==> src/rtl/uart_pkg.sv <==
// Shared definitions for the UART receive path.
//   rx_state_e     : receive FSM states
//   WLS_*          : LCR word-length-select encodings
//   OVERSAMPLE     : baud ticks per bit
//   MID_SAMPLE     : tick index (after start-edge detection) of the start-bit sample
//   last_bit_idx() : index of the final data bit for a given word length
package uart_pkg;

    typedef enum logic [2:0] {
        IDLE,
        START,
        DATA,
        PARITY,
        STOP
    } rx_state_e;

    localparam logic [1:0] WLS_5 = 2'b00;
    localparam logic [1:0] WLS_6 = 2'b01;
    localparam logic [1:0] WLS_7 = 2'b10;
    localparam logic [1:0] WLS_8 = 2'b11;

    localparam int OVERSAMPLE = 16;
    localparam int MID_SAMPLE = 7;

    function automatic logic [2:0] last_bit_idx(input logic [1:0] wls);
        case (wls)
            WLS_5:   return 3'd4;
            WLS_6:   return 3'd5;
            WLS_7:   return 3'd6;
            WLS_8:   return 3'd7;
            default: return 3'd7;
        endcase
    endfunction

endpackage

==> src/rtl/uart_rx_sync.sv <==
// Two-flop synchroniser for an asynchronous input plus falling-edge detect.
//   clk_i, rst_ni : clock, async active-low reset (all flops reset to 1 = idle line)
//   d_i           : asynchronous input
//   en_i          : update enable for the edge-history flop (tie high for per-clock edges)
//   q_o           : synchronised level
//   fall_o        : synchronised level went 1 -> 0 since the last enabled cycle
module uart_rx_sync (
    input  logic clk_i,
    input  logic rst_ni,
    input  logic d_i,
    input  logic en_i,
    output logic q_o,
    output logic fall_o
);

    logic s1_q, s2_q, prev_q;

    always_ff @(posedge clk_i or negedge rst_ni) begin
        if (!rst_ni) begin
            s1_q   <= 1'b1;
            s2_q   <= 1'b1;
            prev_q <= 1'b1;
        end else begin
            s1_q <= d_i;
            s2_q <= s1_q;
            // History only advances when enabled, so an edge stays visible
            // until the next enabled cycle instead of being a one-clock pulse.
            if (en_i) prev_q <= s2_q;
        end
    end

    assign q_o    = s2_q;
    assign fall_o = prev_q & ~s2_q;

endmodule

==> src/rtl/uart_rx_deserializer.sv <==
// UART receive deserializer: 16x oversampled start/data/parity/stop framing.
//   clock, PRESETn         : clock, async active-low reset
//   baud_tick              : one-cycle enable at 16x baud; all framing state advances on it
//   RXD                    : asynchronous serial input, idle high
//   lcr_wls/pen/eps/sp     : character format, captured at each valid start bit
//   rx_data, rx_pe/fe/bi   : received character and status, qualified by rx_valid
//   rx_valid, rx_ready     : output handshake
//   rx_overrun             : one-cycle pulse when a completed character is dropped
//   rx_busy                : receiver is inside a frame
module uart_rx_deserializer
    import uart_pkg::*;
(
    input  logic       clock,
    input  logic       PRESETn,
    input  logic       baud_tick,
    input  logic       RXD,
    input  logic [1:0] lcr_wls,
    input  logic       lcr_pen,
    input  logic       lcr_eps,
    input  logic       lcr_sp,
    output logic [7:0] rx_data,
    output logic       rx_pe,
    output logic       rx_fe,
    output logic       rx_bi,
    output logic       rx_valid,
    input  logic       rx_ready,
    output logic       rx_overrun,
    output logic       rx_busy
);

    logic       rxd_s, rxd_fall;
    rx_state_e  state_q;
    logic [3:0] tick_cnt_q;
    logic [2:0] bit_cnt_q;
    logic [7:0] shift_q;
    logic [1:0] wls_q;
    logic       pen_q, eps_q, sp_q, par_q;

    uart_rx_sync u_sync (
        .clk_i (clock),
        .rst_ni(PRESETn),
        .d_i   (RXD),
        .en_i  (baud_tick),
        .q_o   (rxd_s),
        .fall_o(rxd_fall)
    );

    // The counter is cleared on the edge-detect tick, so value k-1 marks the
    // k-th tick after it; bits after the start are sampled every 16 ticks.
    logic tick_mid, tick_end, done;
    assign tick_mid = (tick_cnt_q == 4'(MID_SAMPLE - 1));
    assign tick_end = (tick_cnt_q == 4'(OVERSAMPLE - 1));
    assign done     = baud_tick && (state_q == STOP) && tick_end;

    // Bits enter at the MSB, so an N-bit word ends up in the top N bits.
    logic [1:0] sh_amt_d;
    logic [7:0] data_d;
    logic       par_exp_d, pe_d, fe_d, bi_d;
    assign sh_amt_d  = 2'd3 - wls_q;
    assign data_d    = shift_q >> sh_amt_d;
    assign par_exp_d = sp_q ? ~eps_q : ((^shift_q) ^ ~eps_q);
    assign pe_d      = pen_q & (par_q ^ par_exp_d);
    assign fe_d      = ~rxd_s;
    assign bi_d      = (shift_q == 8'h00) & ~(pen_q & par_q) & ~rxd_s;

    assign rx_busy = (state_q != IDLE);

    always_ff @(posedge clock or negedge PRESETn) begin
        if (!PRESETn) begin
            state_q    <= IDLE;
            tick_cnt_q <= '0;
            bit_cnt_q  <= '0;
            shift_q    <= '0;
            wls_q      <= '0;
            pen_q      <= 1'b0;
            eps_q      <= 1'b0;
            sp_q       <= 1'b0;
            par_q      <= 1'b0;
            rx_data    <= '0;
            rx_pe      <= 1'b0;
            rx_fe      <= 1'b0;
            rx_bi      <= 1'b0;
            rx_valid   <= 1'b0;
            rx_overrun <= 1'b0;
        end else begin
            rx_overrun <= 1'b0;
            if (baud_tick) begin
                case (state_q)
                    IDLE: begin
                        if (rxd_fall) begin
                            state_q    <= START;
                            tick_cnt_q <= '0;
                        end
                    end
                    START: begin
                        if (tick_mid) begin
                            tick_cnt_q <= '0;
                            if (rxd_s) begin
                                state_q <= IDLE;      // glitch, not a start bit
                            end else begin
                                wls_q     <= lcr_wls;
                                pen_q     <= lcr_pen;
                                eps_q     <= lcr_eps;
                                sp_q      <= lcr_sp;
                                shift_q   <= '0;
                                bit_cnt_q <= '0;
                                state_q   <= DATA;
                            end
                        end else begin
                            tick_cnt_q <= tick_cnt_q + 4'd1;
                        end
                    end
                    DATA: begin
                        tick_cnt_q <= tick_cnt_q + 4'd1;
                        if (tick_end) begin
                            shift_q <= {rxd_s, shift_q[7:1]};
                            if (bit_cnt_q == last_bit_idx(wls_q))
                                state_q <= pen_q ? PARITY : STOP;
                            else
                                bit_cnt_q <= bit_cnt_q + 3'd1;
                        end
                    end
                    PARITY: begin
                        tick_cnt_q <= tick_cnt_q + 4'd1;
                        if (tick_end) begin
                            par_q   <= rxd_s;
                            state_q <= STOP;
                        end
                    end
                    STOP: begin
                        tick_cnt_q <= tick_cnt_q + 4'd1;
                        // A start edge already pending lets frames run back to back.
                        if (tick_end) begin
                            tick_cnt_q <= '0;
                            state_q    <= rxd_fall ? START : IDLE;
                        end
                    end
                    default: state_q <= IDLE;
                endcase
            end

            if (done) begin
                if (!rx_valid || rx_ready) begin
                    rx_data  <= data_d;
                    rx_pe    <= pe_d;
                    rx_fe    <= fe_d;
                    rx_bi    <= bi_d;
                    rx_valid <= 1'b1;
                end else begin
                    rx_overrun <= 1'b1;       // held character wins
                end
            end else if (rx_valid && rx_ready) begin
                rx_valid <= 1'b0;
            end
        end
    end

endmodule
==> config.mk <==
export PLATFORM = asap7
export DESIGN_NAME = uart_rx_deserializer
export DESIGN_NICKNAME = d
export VERILOG_FILES = /design/src/rtl/uart_pkg.sv /design/src/rtl/uart_rx_sync.sv /design/src/rtl/uart_rx_deserializer.sv
export SDC_FILE = /design/constraint.sdc
export NUM_CORES = 1
export LEC_CHECK = 0
export BUFFER_PORTS_ARGS = -buffer_cell BUFx2_ASAP7_75t_R
export CORE_ASPECT_RATIO = 2
export CORE_UTILIZATION = 35
export CORNER = BC
export CTS_BUF_LIST = BUFx8_ASAP7_75t_R BUFx16f_ASAP7_75t_R
export DETAILED_ROUTE_END_ITERATION = 8
export GPL_ROUTABILITY_DRIVEN = 0
export PLACE_DENSITY_LB_ADDON = 0.05
export SETUP_SLACK_MARGIN = 30.0
export SLEW_MARGIN = 10
export SYNTH_ARGS = -nofsm -noshare
export SYNTH_HDL_FRONTEND = slang
export SYNTH_HIERARCHICAL = 1
export SYNTH_MINIMUM_KEEP_SIZE = 0
export SYNTH_SLANG_ARGS = --single-unit
export TNS_END_PERCENT = 50
==> constraint.sdc <==
# times in ps, capacitances in fF
create_clock -name clock -period 260 [get_ports clock]
set_input_delay 26 -clock clock [delete_from_list [all_inputs] [get_ports clock]]
set_output_delay 26 -clock clock [all_outputs]
set_load 0.5 [all_outputs]
* Word level (Yosys, flattened, before mapping)
Index checks and enable logic that the tools add are counted.
W data, S select, Z words.
** Storage, ports and cells
- Register bits after elaboration :: 40
- Input port bits :: 10
- Output and inout port bits :: 14
- Logic and storage cells :: 106
** Operators by class
- Add/sub/neg operators :: 3
- Eq/ne operators :: 19
- Shift operators :: 1
- Multiplexer cells :: 33
- Bitwise logic cells :: 10
- Reductions and logical operators :: 22
** Operator list (number)
- $mux W3 :: 14
- $mux W8 :: 3
- $ne A2 B2 Y1 const B :: 8
- $pmux W4 S4 :: 1
- $pmux W8 S2 :: 1
- $pmux W3 S5 :: 1
- $mux W4 :: 3
- $pmux W3 S4 :: 1
- $logic_not A8 Y1 :: 1
- $reduce_xor A8 Y1 :: 1
- $shr A8 B2 Y8 :: 1
- $mux W1 :: 7
- $reduce_and A7 Y1 :: 1
- $eq A3 B2 Y1 const B :: 2
- $pmux W3 S2 :: 1
- $reduce_and A3 Y1 :: 2
- $reduce_and A6 Y1 :: 1
- $and A1 B1 Y1 :: 5
- $reduce_and A5 Y1 :: 1
- $add A4 B1 Y4 const B :: 1
- $eq A2 B2 Y1 const B :: 2
- $eq A4 B3 Y1 const B :: 1
- $eq A4 B4 Y1 const B :: 1
- $reduce_and A2 Y1 :: 2
- other kinds (20) :: 26

* Logic depth before layout (Yosys ltp)
Gate-level depths: netlist (run 1).
- Depth in word-level cells :: 9
- Mapped depth :: 8

* Cells and area by module
The synthesis (run 1) kept the hierarchy.
** By module, submodules not included
- uart_rx_deserializer :: instances 1, cells an instance 242, area each 33.738 um^2, sequential area each 14.026 um^2
- uart_rx_sync :: instances 1, cells an instance 10, area each 1.589 um^2, sequential area each 1.137 um^2

* Worst setup path after synthesis (run 1)
No wires, ideal clock.
- Kind :: register -> register
- From :: register tick_cnt_q[2]
- To :: register rx_data[7]
- Arrival :: 196.7 ps
- Data required time :: 244.7 ps
- Slack :: 48.0 ps
- Cell stages (with the launch flop) :: 8
- Path buffers :: 2
- Period minus slack after synthesis :: 212.0 ps
- Cells stage by stage :: DFFASRHQNx1 BUFx6f OR4x1 OR4x2 OR2x2 BUFx6f OR4x1 OAI21x1
** Between the ends
- Longest elaborated chain between the ends :: 3
** Ends and longest elaborated chain
- from (decl) :: line uart_rx_deserializer.sv:33 : logic [3:0] tick_cnt_q;
- from (signal assigned) :: line uart_rx_deserializer.sv:110 : tick_cnt_q <= tick_cnt_q + 4'd1;
- from (signal assigned) :: line uart_rx_deserializer.sv:114 : tick_cnt_q <= tick_cnt_q + 4'd1;
- from (signal assigned) :: line uart_rx_deserializer.sv:124 : tick_cnt_q <= tick_cnt_q + 4'd1;
- $eq A4 B4 Y1 :: line uart_rx_deserializer.sv:52 : assign tick_end = (tick_cnt_q == 4'(OVERSAMPLE - 1));
- $logic_and A1 B1 Y1 :: line uart_rx_deserializer.sv:53 : assign done = baud_tick && (state_q == STOP) && tick_end;
- $reduce_and A2 Y1 (no source line)
- to (signal assigned) :: line uart_rx_deserializer.sv:144 : rx_data <= data_d;
- to (decl) :: line uart_rx_deserializer.sv:21 : output logic [7:0] rx_data,
No other way between the ends.
A chain may end at the register's enable or synchronous reset.

* Worst setup path after layout (run 1)
- From :: register tick_cnt_q[3]
- To :: register rx_data[7]
Same word-level chain as after synthesis.

==> results.md, run 1 <==
- The critical path is of the reg -> reg type.
- The starting density of the core is approximately 36%.
- The critical path goes through OR4x1 -> OR4x2 -> OR2x2 -> OR4x1 -> OAI21x1.
- Synthesis produced ~250 cells.
- The number of buffers inserted by post-CTS setup repair is 0.
- In this run the remaining antenna-violating nets after routing total 0.
- In this run the cell area measured after placement is between 40 and 50 um^2.
- Across all layers, the routed design uses 2396 vias.
- In the finished design, the share of the clock period the worst path needs comes to between 80% and 90%.
- The largest individual stage delay along the critical path comes from the cell DFFASRHQNx1.
- The layout-stage area growth over the synthesis result is 20.0%.
- The first-pass iteration count of the detailed router is 3.
- The fmax is 4600 MHz.
- CTS saw 40 sinks.
- The full die area is about 150 um^2.
- The clock period could shrink to 218 ps.
- The final design instance area without fill is 42.4 um^2.
- The insertion delay to the later sink of the worst-skew pair is 37 ps.
- The number of slew-limit violations in the final report is 0.
- The mean instance size in the synthesized netlist is approximately 0.14 um^2.
- Entering global routing, the biggest net connects slightly above 40 pins.
- The number of vias per cell is around 5.7.
- The number of input and output port buffers inserted is 23.
- The minimum setup slack among reg-to-reg paths is 42 ps.
- The kind of launch point of the worst setup path is a register.
- The total count of hold-check failures in the final report is 0.
- The run finished with clean final reports.
- The biggest area contributor in the post-synthesis netlist is DFFASRHQNx1.
- In this run, synthesis produced a sequential element count of 40.
- Sorting the synthesized cells by area gives the leading types as DFFASRHQNx1 43%, AO21x1 5.2%, NAND2x1 4.2%.
- For this run, the post-layout net count is 327.
- Synthesis instantiated 33 different standard cells from the library.
- STA puts the critical path data arrival time at between 200 and 250 ps.
- The Yosys warning count is 33.
- The core region area is between 90 and 100 um^2.
- Counting tap cells, the placed design contains a total of about 400 instances.
- Counting the fill cells in the layout gives 559.
- The clock tree from TritonCTS is built.
- The min-delay analysis places its worst path in the category in -> reg.
- The endpoint kind of the worst setup timing path is a register.
- The final HPWL from detailed placement is about 590 um.
- Sequential elements use ~43% of the synthesized area.
- The horizontal die dimension is 9.10 um.
- The floorplan has between 50 and 60 rows.
- By instance count, the leading cell after synthesis is DFFASRHQNx1.
- At the pin with the least slew margin, the transition time is about 140 ps.
- By instance count, the cell type seen most on the critical path is OR4x1.
- In this run the cell area of the synthesized design comes to around 35 um^2.
- For the final routed database, the setup TNS stands at 0 ps.
- The filler-free cell count of the finished design is roughly 420.
- The number of top-level design ports is 24.
- After clock tree synthesis, the repair step resized 0 gates.
- The final wirelength is between 700 and 800 um.
- At the worst endpoint, the required time is 283 ps.
- The number of antenna diodes in the final layout is 0.
- Summed over all layers, the global routing overflow is 0.
- The total of hold buffers inserted after clock tree synthesis is 3.
- Along the worst path, the maximum fanout reaches 10.
- The largest single stage delay on the critical path is 53 ps.
- The total leakage power is roughly 22 nW.
- The detailed router finished its first iteration with 29 violations.
- The number of global-route vias before repair is between 2000 and 2500.
- For the final database, setup skew stands at approximately 1.9 ps.
- Across the VDD grid, the largest voltage drop is between 5 and 6 mV.
- Setup violations remaining at the end of the flow were counted as 0.
- The height of the die is between 15 and 20 um.
- After clock tree synthesis, the clock-pin slew on the worst setup and hold paths is approximately 12 ps.
- The total CTS buffers is 5.
- Headroom to the max-slew limit came out at 54.7%.
- In the synthesized netlist the async set-or-reset flop fraction comes to between 90% and 100%.
- The clock root buffer is BUFx8.
- Ranked by instance count, the synthesized netlist is headed by 40 x DFFASRHQNx1, 33 x INVx1, 21 x AO21x1.
- The tool flagged a number of max-cap violations equal to 0.
- The H-tree was split into 2 levels.
- After detailed routing, the average wire length per cell comes to roughly 1.8 um.
- The post-route netlist has a little under a third of its cells at a drive strength greater than 1.
- Global routing used under 10% of the available tracks across all layers.
- The maximum buffer depth of the clock tree is 2.
- The number of DRC violations after detailed routing is 0.
- The most used flip-flop cell after synthesis is DFFASRHQNx1.
- The power density over the cells is 28200 nW/um^2.
- The first global-routing pass estimated 1190 um of wire.
- Of the post-synthesis cell area, the dominant cell type holds 42.9%.
- Setup repair after global routing left no endpoint under its margin.
## layout make-up
type / instances / area [um^2] / share of cell area [%]
well taps: 104 / 3.03 / 7.16
flip-flops and latches: 40 / 15.2 / 35.8
tie cells: 40 / 1.75 / 4.13
clock buffers: 6 / 1.05 / 2.48
multi-input cells: 160 / 17.0 / 40.1
clock inverters: 2 / 0.0875 / 0.206
inverters: 33 / 1.44 / 3.41
repair buffers: 37 / 2.86 / 6.74
## cell usage in the layout, fill, tap and decap left out, types with 4 or more instances in the layout
cell | Yosys | layout
INVx1 | 33 | 35
OAI22x1 | 8 | 8
AND3x1 | 11 | 11
NAND2x1 | 17 | 17
OA211x2 | 5 | 5
AND5x1 | 4 | 4
BUFx2 | 10 | 26
BUFx8 | 0 | 6
NOR2x1 | 6 | 6
AO21x1 | 21 | 21
TIEHIx1 | 2 | 40
OAI21x1 | 9 | 9
AOI21x1 | 7 | 7
XOR2x2 | 4 | 4
BUFx3 | 1 | 11
OA21x2 | 14 | 14
OR2x2 | 7 | 7
XNOR2x2 | 7 | 7
OR3x1 | 11 | 11
AND2x2 | 12 | 12
OR4x1 | 4 | 4
DFFASRHQNx1 | 40 | 40
## metrics by stage
stage,utilization (%),hold WS (ps),setup WS [ps],total power [mW]
after floorplan,-,0.208,48.0,0.942
after global placement,41.3,27.1,42.2,1.02
after detailed placement,41.3,27.1,43.3,1.01
after CTS,42.7,2.54,41.0,1.20
after global routing,42.7,2.59,37.8,1.24
final,42.7,3.50,42.4,1.20
## flip-flops by register name (all words and copies together), names as in the netlist
register	flops
u_sync/s1_q	1
rx_bi	1
eps_q	1
u_sync/q_o	1
shift_q	8
bit_cnt_q	3
par_q	1
tick_cnt_q	4
rx_overrun	1
rx_data	8
state_q	3
rx_pe	1
sp_q	1
rx_fe	1
rx_valid	1
pen_q	1
u_sync/prev_q	1
wls_q	2
## worst max-delay path: cells and delay by family, from the launching register on
kind            cells  cell delay [ps]
compound gates      1                7
simple gates        4              141
flops               1               53
## report_power, final
group	internal, mW	switching, mW	total [mW]	leakage, nW
Sequential	0.293	0.0796	0.373	4.68
Clock	0.106	0.0796	0.186	0.946
Combinational	0.341	0.297	0.638	16.8
## final timing paths
path                               start          to  cells past startpoint
setup / recovery           tick_cnt_q[3]  rx_data[7]                      5
setup reg to reg           tick_cnt_q[3]  rx_data[7]                      5
hold reg to reg              u_sync/s1_q  u_sync/q_o                      1
hold / removal                    lcr_sp        sp_q                      2
max in group asynchronous        PRESETn  u_sync/q_o                      1
min in group asynchronous        PRESETn    rx_valid                      1
## logic make-up after synthesis
kind of cell | synth area share, %
xor+xnor | 4.99
flops | 42.9
compound gates | 21.4
simple gates | 21.7
other cells | 0.248
buf+inv | 8.71
## routing by layer
metal  global-route usage [%]  up-vias  wire length [um]
M1                          -      932                 -
M2                       10.7     1387               224
M3                       17.0       62               476
M4                       1.45       15                29
M5                       2.40        0                20
M6                          0        0                 0
M7                          0        -                 0
(Power assumes the default switching activity.)
==> inputs of run 2 (changes only) <==
- clock period: 260 -> 180 ps (I/O delays scaled with it)
==> run 2 against run 1 <==
Critical endpoint is now bit_cnt_q[2]; sequential power rose by 32%; register-to-register slack worse by 51 ps; critical path depth grew 1; non-clock buffer count is 55 higher; the run now ends with setup timing unresolved; largest cell class unchanged.
==> results.md, run 2 (synthesis results as in run 1) <==
- The full die area is approximately 150 um^2.
- On the final layout, the worst hold slack is between 2 and 2.5 ps.
- From synthesis to final layout, the design area changed by 38.0%.
- Summed over all layers, the global routing overflow is 0.
- The global-route wire length before repair is approximately 1300 um.
- The library cells used most frequently in the layout, excluding fill and tap cells, are 51 x BUFx3, 40 x DFFASRHQNx1, 40 x TIEHIx1.
- The flow ran to the end, but the final reports show violations.
- Timing would allow up to 5290 MHz.
- The post-route M2 wirelength is 230 um.
- The combinational power share is around three fifths.
- At the end of the flow, the number of nets in the layout was 382.
- The number of slew-limit violations in the final report is 0.
- The tool flagged a number of max-cap violations equal to 0.
- Summed over all cells, the static leakage comes to about 30 nW.
- Clock tree synthesis selected as its root buffer the cell BUFx8.
- Setup slack on the critical path of the routed design comes to -9.07 ps.
- The total area inside the core boundary comes to a little under 100 um^2.
- The number of top-level design ports is 24.
- The endpoint kind of the worst setup timing path is a register.
- The power share of the clock group is between 10% and 20%.
- After detailed routing, the number of remaining DRC violations is 0.
- The worst pin sits at a relative slew slack of between 70% and 80%.
- The maximum buffer depth of the clock tree is 2.
- The overall power after layout is approximately 2.0 mW.
- The register clock-pin slew on the reported worst setup and hold paths is ~13 ps.
- The data required time at the worst endpoint is ~200 ps.
- For this design the total switching power over the nets is slightly above 0.7 mW.
- The HPWL after detailed placement is around 630 um.
- The clock tree from TritonCTS is built.
- The routed length on M4 is ~30 um.
- The first-pass iteration count of the detailed router is 3.
- At the placement stage, the worst setup path has a slack of -9.00 ps.
- The critical path's slowest cell is DFFASRHQNx1.
- The largest single stage delay on the critical path is approximately 55 ps.
- The worst clock skew is approximately 2.1 ps.
- The cell total after placement is between 400 and 500.
- The number of antenna diodes in the final layout is 0.
- The placed cell area is 45.0 um^2.
- The insertion delay to the later sink of the worst-skew pair is ~37 ps.
- Entering global routing, the biggest net connects 23 pins.
- In this run the power density over the cells is just over 40000 nW/um^2.
- After the flow finishes, the layout carries non-filler instances totaling between 400 and 500.
- The global-route usage over all layers is around 7.1%.
- Detailed routing inserted a total of 2572 vias.
- The cell that appears most often on the critical path is AO21x1.
- The share of total power in sequential cells is 25.1%.
- After layout, the worst path uses 105% of the clock period.
- The leading cell type in the layout, fill and taps excluded is BUFx3.
- From bottom edge to top edge, the die measures between 15 and 20 um.
- The total count of hold-check failures in the final report came to 0.
- The final design instance area without fill is 48.7 um^2.
- The setup total negative slack is -54.6 ps.
- The number of vias per cell is roughly 5.4.
- Along the worst path, the maximum fanout reaches 4.
- The worst hold path belongs to the class in -> async.
- In this run the core area contains 52 standard-cell rows.
- Across the VDD grid, the largest voltage drop is 8.10 mV.
- The final reports fail on setup timing.
- The internal portion of the total power is 1.24 mW.
- The fraction of power spent switching nets is between 30% and 40%.
- At the pin with the least slew margin, the transition time is between 70 and 80 ps.
- The total CTS buffers is 5.
- Buffers placed on the I/O ports in this run total 23.
- The kind of launch point of the worst setup path is a register.
- The number of setup violations in the final report is 14.
- For the worst setup path, the data arrival time is around 210 ps.
- The starting density of the core is between 30% and 40%.
- The H-tree level count is 2.
- In the detailed route, the total length drawn on M3 is about 500 um.
- The final antenna-violating net count is 0.
- The filler cell count in the final layout is 584.
- The post-route netlist has between 40% and 50% of its cells at a drive strength greater than 1.
- The smallest clock period supported by the final layout is computed as about 190 ps.
- The wire length per cell is 1.62 um.
- The category of the most critical setup path is reg -> reg.
- In this run the horizontal extent of the chip is between 9 and 10 um.
- The routed design has a little under 800 um of wire.
- The clock drives 40 sinks.
- At the end of the flow the core is filled with cells to between 40% and 50%.
- The number of global-route vias before repair is 2632.
- The detailed router finished its first iteration with 70 violations.
- The largest registers in the layout are rx_data (8), shift_q (8), tick_cnt_q (4).
- The critical path goes through AND2x2 -> AND5x2 -> OA21x2 -> AND4x1 -> AO21x1 -> AO21x1.
- Setup repair after global routing could not meet its margin everywhere.
[run 2: cell count changes in the layout (fill, tap and decap cells not counted), moves of 2 or more]
cell and change:
BUFx3 +40, BUFx6f +10, INVx1 -4, INVx2 +4, BUFx2 +3, NAND2x1 -3
NAND2x2 +3, AND5x1 -2, AND5x2 +2
[run 2: area by class of cell]
class / count / area (um^2) / share of cell area, %
Clock buffer: 6 / 1.05 / 2.15
Timing Repair Buffer: 92 / 8.41 / 17.3
Clock inverter: 2 / 0.0875 / 0.179
Tap cell: 104 / 3.03 / 6.22
Sequential cell: 40 / 15.2 / 31.1
Multi-Input combinational cell: 160 / 17.7 / 36.4
Tie cell: 40 / 1.75 / 3.59
Inverter: 33 / 1.50 / 3.08
[run 2: what timing repair did]
action	in CTS	in global routing
hold buffers	7	0
pin swaps	49	6
endpoints found under the setup margin	38	38
gates resized for setup	18	3
setup buffers	5	6
endpoints found under the hold margin	23	0
[run 2: power by group through the flow]
stage | Combinational, mW | Clock, mW | Sequential, mW
2_1_floorplan | 0.867 | 0 | 0.501
3_5_place_dp | 1.12 | 0 | 0.501
6_report | 1.20 | 0.269 | 0.493
3_3_place_gp | 1.13 | 0 | 0.501
4_1_cts | 1.18 | 0.274 | 0.495
5_1_grt | 1.26 | 0.282 | 0.500
[run 2: critical path: cells and delay by family, from the launching register on]
kind / cells / cell delay (ps)
flops: 1 / 55
simple gates: 3 / 72
compound gates: 3 / 46
[run 2: path summary, 6_finish.rpt]
check | startpoint | endpoint | slack, ps | cells after the start
worst max-delay path | state_q[1] | bit_cnt_q[2] | -9 | 6
worst min-delay path | PRESETn | rx_overrun | 2 | 2
worst max register to register | state_q[1] | bit_cnt_q[2] | -9 | 6
worst min register to register | u_sync/s1_q | u_sync/q_o | 31 | 1
max in group asynchronous | PRESETn | state_q[0] | 122 | 3
min in group clock | RXD | u_sync/s1_q | 3 | 3
[run 2: metal layers]
layer	track usage [%]	part of all wire, %
M7	0	0
M4	1.31	3.9
M3	18.1	64
M2	11.5	30
M5	2.29	2.7
M6	0	0
==> inputs of run 3 (changes only) <==
- ABC_AREA: not set -> 1
==> run 3 against run 2 <==
The run still ends with setup timing unresolved; critical path type unchanged; cell area increased by 4.2%; largest cell class unchanged; fmax increased by 2.5%; sequential cell count unchanged; clock skew decreased by 0.17 ps; final cell count increased by 6.3%; highest routed layer unchanged; synthesized area increased by 6.8%.
==> results.md, run 3 <==
- Once detail routing completed, the nets flagged for antenna violations numbered 0.
- The top fanout value on the critical path is 4.
- In this run the mean area of a mapped cell was between 0.1 and 0.15 um^2.
- The predominant post-synthesis flop cell is DFFASRHQNx1.
- Setup violations remaining at the end of the flow were counted as 24.
- The leading cell type in the layout, fill and taps excluded is INVx1.
- The final critical-path setup slack is -4.49 ps.
- Of the cells placed in the final design, the portion with a size suffix greater than 1 is between 40% and 50%.
- The routed length on M4 is roughly 34 um.
- The clock root buffer is BUFx8.
- The worst path arrival time is ~210 ps.
- The longest clock path from root to sink contains 2 buffers.
- The class of the worst hold path is in -> reg.
- The site row count is 54.
- The count of nets after finishing is ~410.
- In this run the number of H-tree levels came out at 2.
- The routed via count is 2585.
- The synthesized cell area is roughly 38 um^2.
- The part of the Yosys area used for sequential elements is between 40% and 50%.
- After detailed placement, the design holds a cell count of about 480.
- Synthesis produced about 280 cells.
- Setup repair after global routing could not meet its margin everywhere.
- For the worst setup path, the data required time is 204 ps.
- The first routing iteration left 34 violations.
- The layout-stage area growth over the synthesis result is 34.6%.
- During I/O placement, the number of pins put on the boundary was 24.
- The clock tree from TritonCTS is built.
- Once the floorplan was initialized, standard cells occupied between 30% and 40% of the core.
- The post-place setup slack is -10.6 ps.
- In the routed layout, each cell is associated on average with a via count of 5.10.
- The final wirelength is 703 um.
- Ranked by total cell area, the synthesized netlist is headed by DFFASRHQNx1 40%, OAI21x1 7.1%, AO21x1 5.8%.
- For this run, the top clock speed supported by timing is approximately 5400 MHz.
- The pre-antenna-repair detailed-routing pass consisted of 2 iterations.
- In the layout the commonest cells are 47 x INVx1, 42 x BUFx3, 40 x DFFASRHQNx1, 40 x TIEHIx1, 35 x BUFx2.
- After detailed routing, the average wire length per cell comes to 1.39 um.
- The share of the synthesized area in the top cell type is about two fifths.
- After synthesis, the share of flip-flops with an asynchronous set or reset is 100%.
- The number of input and output port buffers inserted is 23.
- The global-route wire length before repair is between 1000 and 1500 um.
- The worst-case IR drop observed on VDD is between 8 and 9 mV.
- Global routing finished with a remaining overflow of 0.
- The horizontal die dimension is between 9 and 10 um.
- The core region area is approximately 110 um^2.
- After routing the design area is 50.8 um^2.
- Counting the buffers created by CTS gives 5.
- The synthesized design spends more area on one cell type than any other, namely DFFASRHQNx1.
- The final HPWL from detailed placement is approximately 560 um.
- The uppermost layer routed is M5.
- The number of slew-limit violations in the final report is 0.
- The max-slew headroom at the worst pin is 80.4%.
- The worst setup path is captured at a register.
- The placed cell area is approximately 47 um^2.
- The filler cell count in the final layout is between 600 and 700.
- The final reports fail on setup timing.
- The floorplan step defined a die boundary enclosing 156 um^2.
- The count of unique library cells instantiated by Yosys is 38.
- For this run, the share of the core covered by cells in the final layout is a little under half.
- Clock-pin slew was measured on the worst setup and hold paths at about 12 ps.
- The run finished, with violations left.
- The die is approximately 17 um tall.
- The total leakage power is between 20 and 30 nW.
- The largest registers in the layout are rx_data (8), shift_q (8), tick_cnt_q (4).
- Of the available clock period, the critical path in the final layout requires 102%.
- The global-route usage over all layers is 5.97%.
- For the pin with the worst max-slew slack, the measured transition is ~63 ps.
- Max-cap violations in this run came to 0.
- For the final database, setup skew stands at 1.95 ps.
- The number of antenna cells inserted is 0.
- The number of DRC violations after detailed routing is 0.
- The commonest cells after synthesis are 49 x INVx1, 40 x DFFASRHQNx1, 25 x AO21x1.
- The Yosys step of the flow raised 33 warnings.
- The filler-free cell count of the finished design is a little over 500.
- The number of global-route vias before repair is around 2600.
- The power density over the cells is 37800 nW/um^2.
- The category of the most critical setup path is reg -> reg.
- After detailed routing, the wire length on M2 is 285 um.
- The maximum number of pins on one net before global-route repair is 17.
- The total count of hold-check failures in the final report came to 0.
- Counting every sink on the clock net gives 40.
- The worst setup path is launched from a register.
- The total length of routed M3 wires is between 300 and 400 um.
- The time the final worst path needs with I/O delays and setup is approximately 180 ps.
- The most common cell in the netlist is INVx1.
- The minimum setup slack among reg-to-reg paths is -4 ps.
- The insertion delay to the later sink of the worst-skew pair is ~36 ps.
- The number of storage elements in the synthesis netlist is 40.
==> run 3: kinds of logic after synthesis <==
kind of cell | Yosys count | share of synthesized area, %
AO/OA/AOI/OAI | 73 | 21.2
XOR/XNOR | 12 | 5.10
buffers and inverters | 66 | 9.90
flip-flops | 40 | 40.2
other | 2 | 0.232
AND/OR/NAND/NOR | 85 | 23.4
==> run 3: critical path, cell delays in order, from the launching register on <==
cell and delay [ps]:
DFFASRHQNx1 51, NOR2x2 12, AND2x4 17, NAND2x2 14, BUFx3 18, NAND2x2 7, BUFx3 15, NAND3x2 14
OAI21x1 10, NAND2x1 10
==> run 3: final timing paths <==
path / start / to / cells after the start
max in group asynchronous: PRESETn / state_q[0] / 4
min in group asynchronous: PRESETn / rx_data[7] / 3
max: tick_cnt_q[0] / state_q[2] / 9
min: RXD / u_sync/s1_q / 3
max reg2reg: tick_cnt_q[0] / state_q[2] / 9
min reg2reg: u_sync/s1_q / u_sync/q_o / 1
==> run 3: area by class of cell <==
class                           instances  area [um^2]  area share, %
Multi-Input combinational cell        170         19.5           38.4
Tie cell                               40         1.75           3.45
Clock inverter                          2        0.102          0.201
Sequential cell                        40         15.2           29.9
Clock buffer                            5        0.875           1.72
Tap cell                              108         3.15           6.20
Timing Repair Buffer                   86         7.54           14.8
Inverter                               56         2.71           5.34
==> run 3: repair_timing <==
item / in CTS / in global routing
gates cloned: 0 / 1
hold buffers: 12 / 0
pin swaps: 13 / 11
endpoints found under the setup margin: 38 / 38
hold endpoints to repair: 23 / 0
setup buffers: 6 / 0
gates resized for setup: 12 / 8
==> run 3: routing by layer <==
| metal | global-route usage, % | up-vias |
|---|---|---|
| M1 | - | 1074 |
| M2 | 13.5 | 1423 |
| M3 | 12.3 | 74 |
| M4 | 1.34 | 14 |
| M5 | 1.97 | 0 |
| M6 | 0 | 0 |
| M7 | 0 | - |
==> run 3: report_power, final <==
group / switching (mW) / internal (mW) / leakage (nW) / total [mW]
clock network: 0.110 / 0.129 / 0.810 / 0.239
registers: 0.0701 / 0.361 / 4.25 / 0.431
logic: 0.636 / 0.611 / 23.3 / 1.25
total: 0.816 / 1.10 / 28.4 / 1.92
==> run 3: stage by stage <==
| step | TNS (ps) | hold WS [ps] | power [mW] |
|---|---|---|---|
| global route | -255 | 3.11 | 2.00 |
| global placement | -126 | 19.2 | 1.62 |
| finish | -55.5 | 3.96 | 1.92 |
| floorplan | -137 | -7.79 | 1.37 |
| CTS | -90.0 | 2.67 | 1.93 |
| detailed placement | -183 | 19.2 | 1.62 |
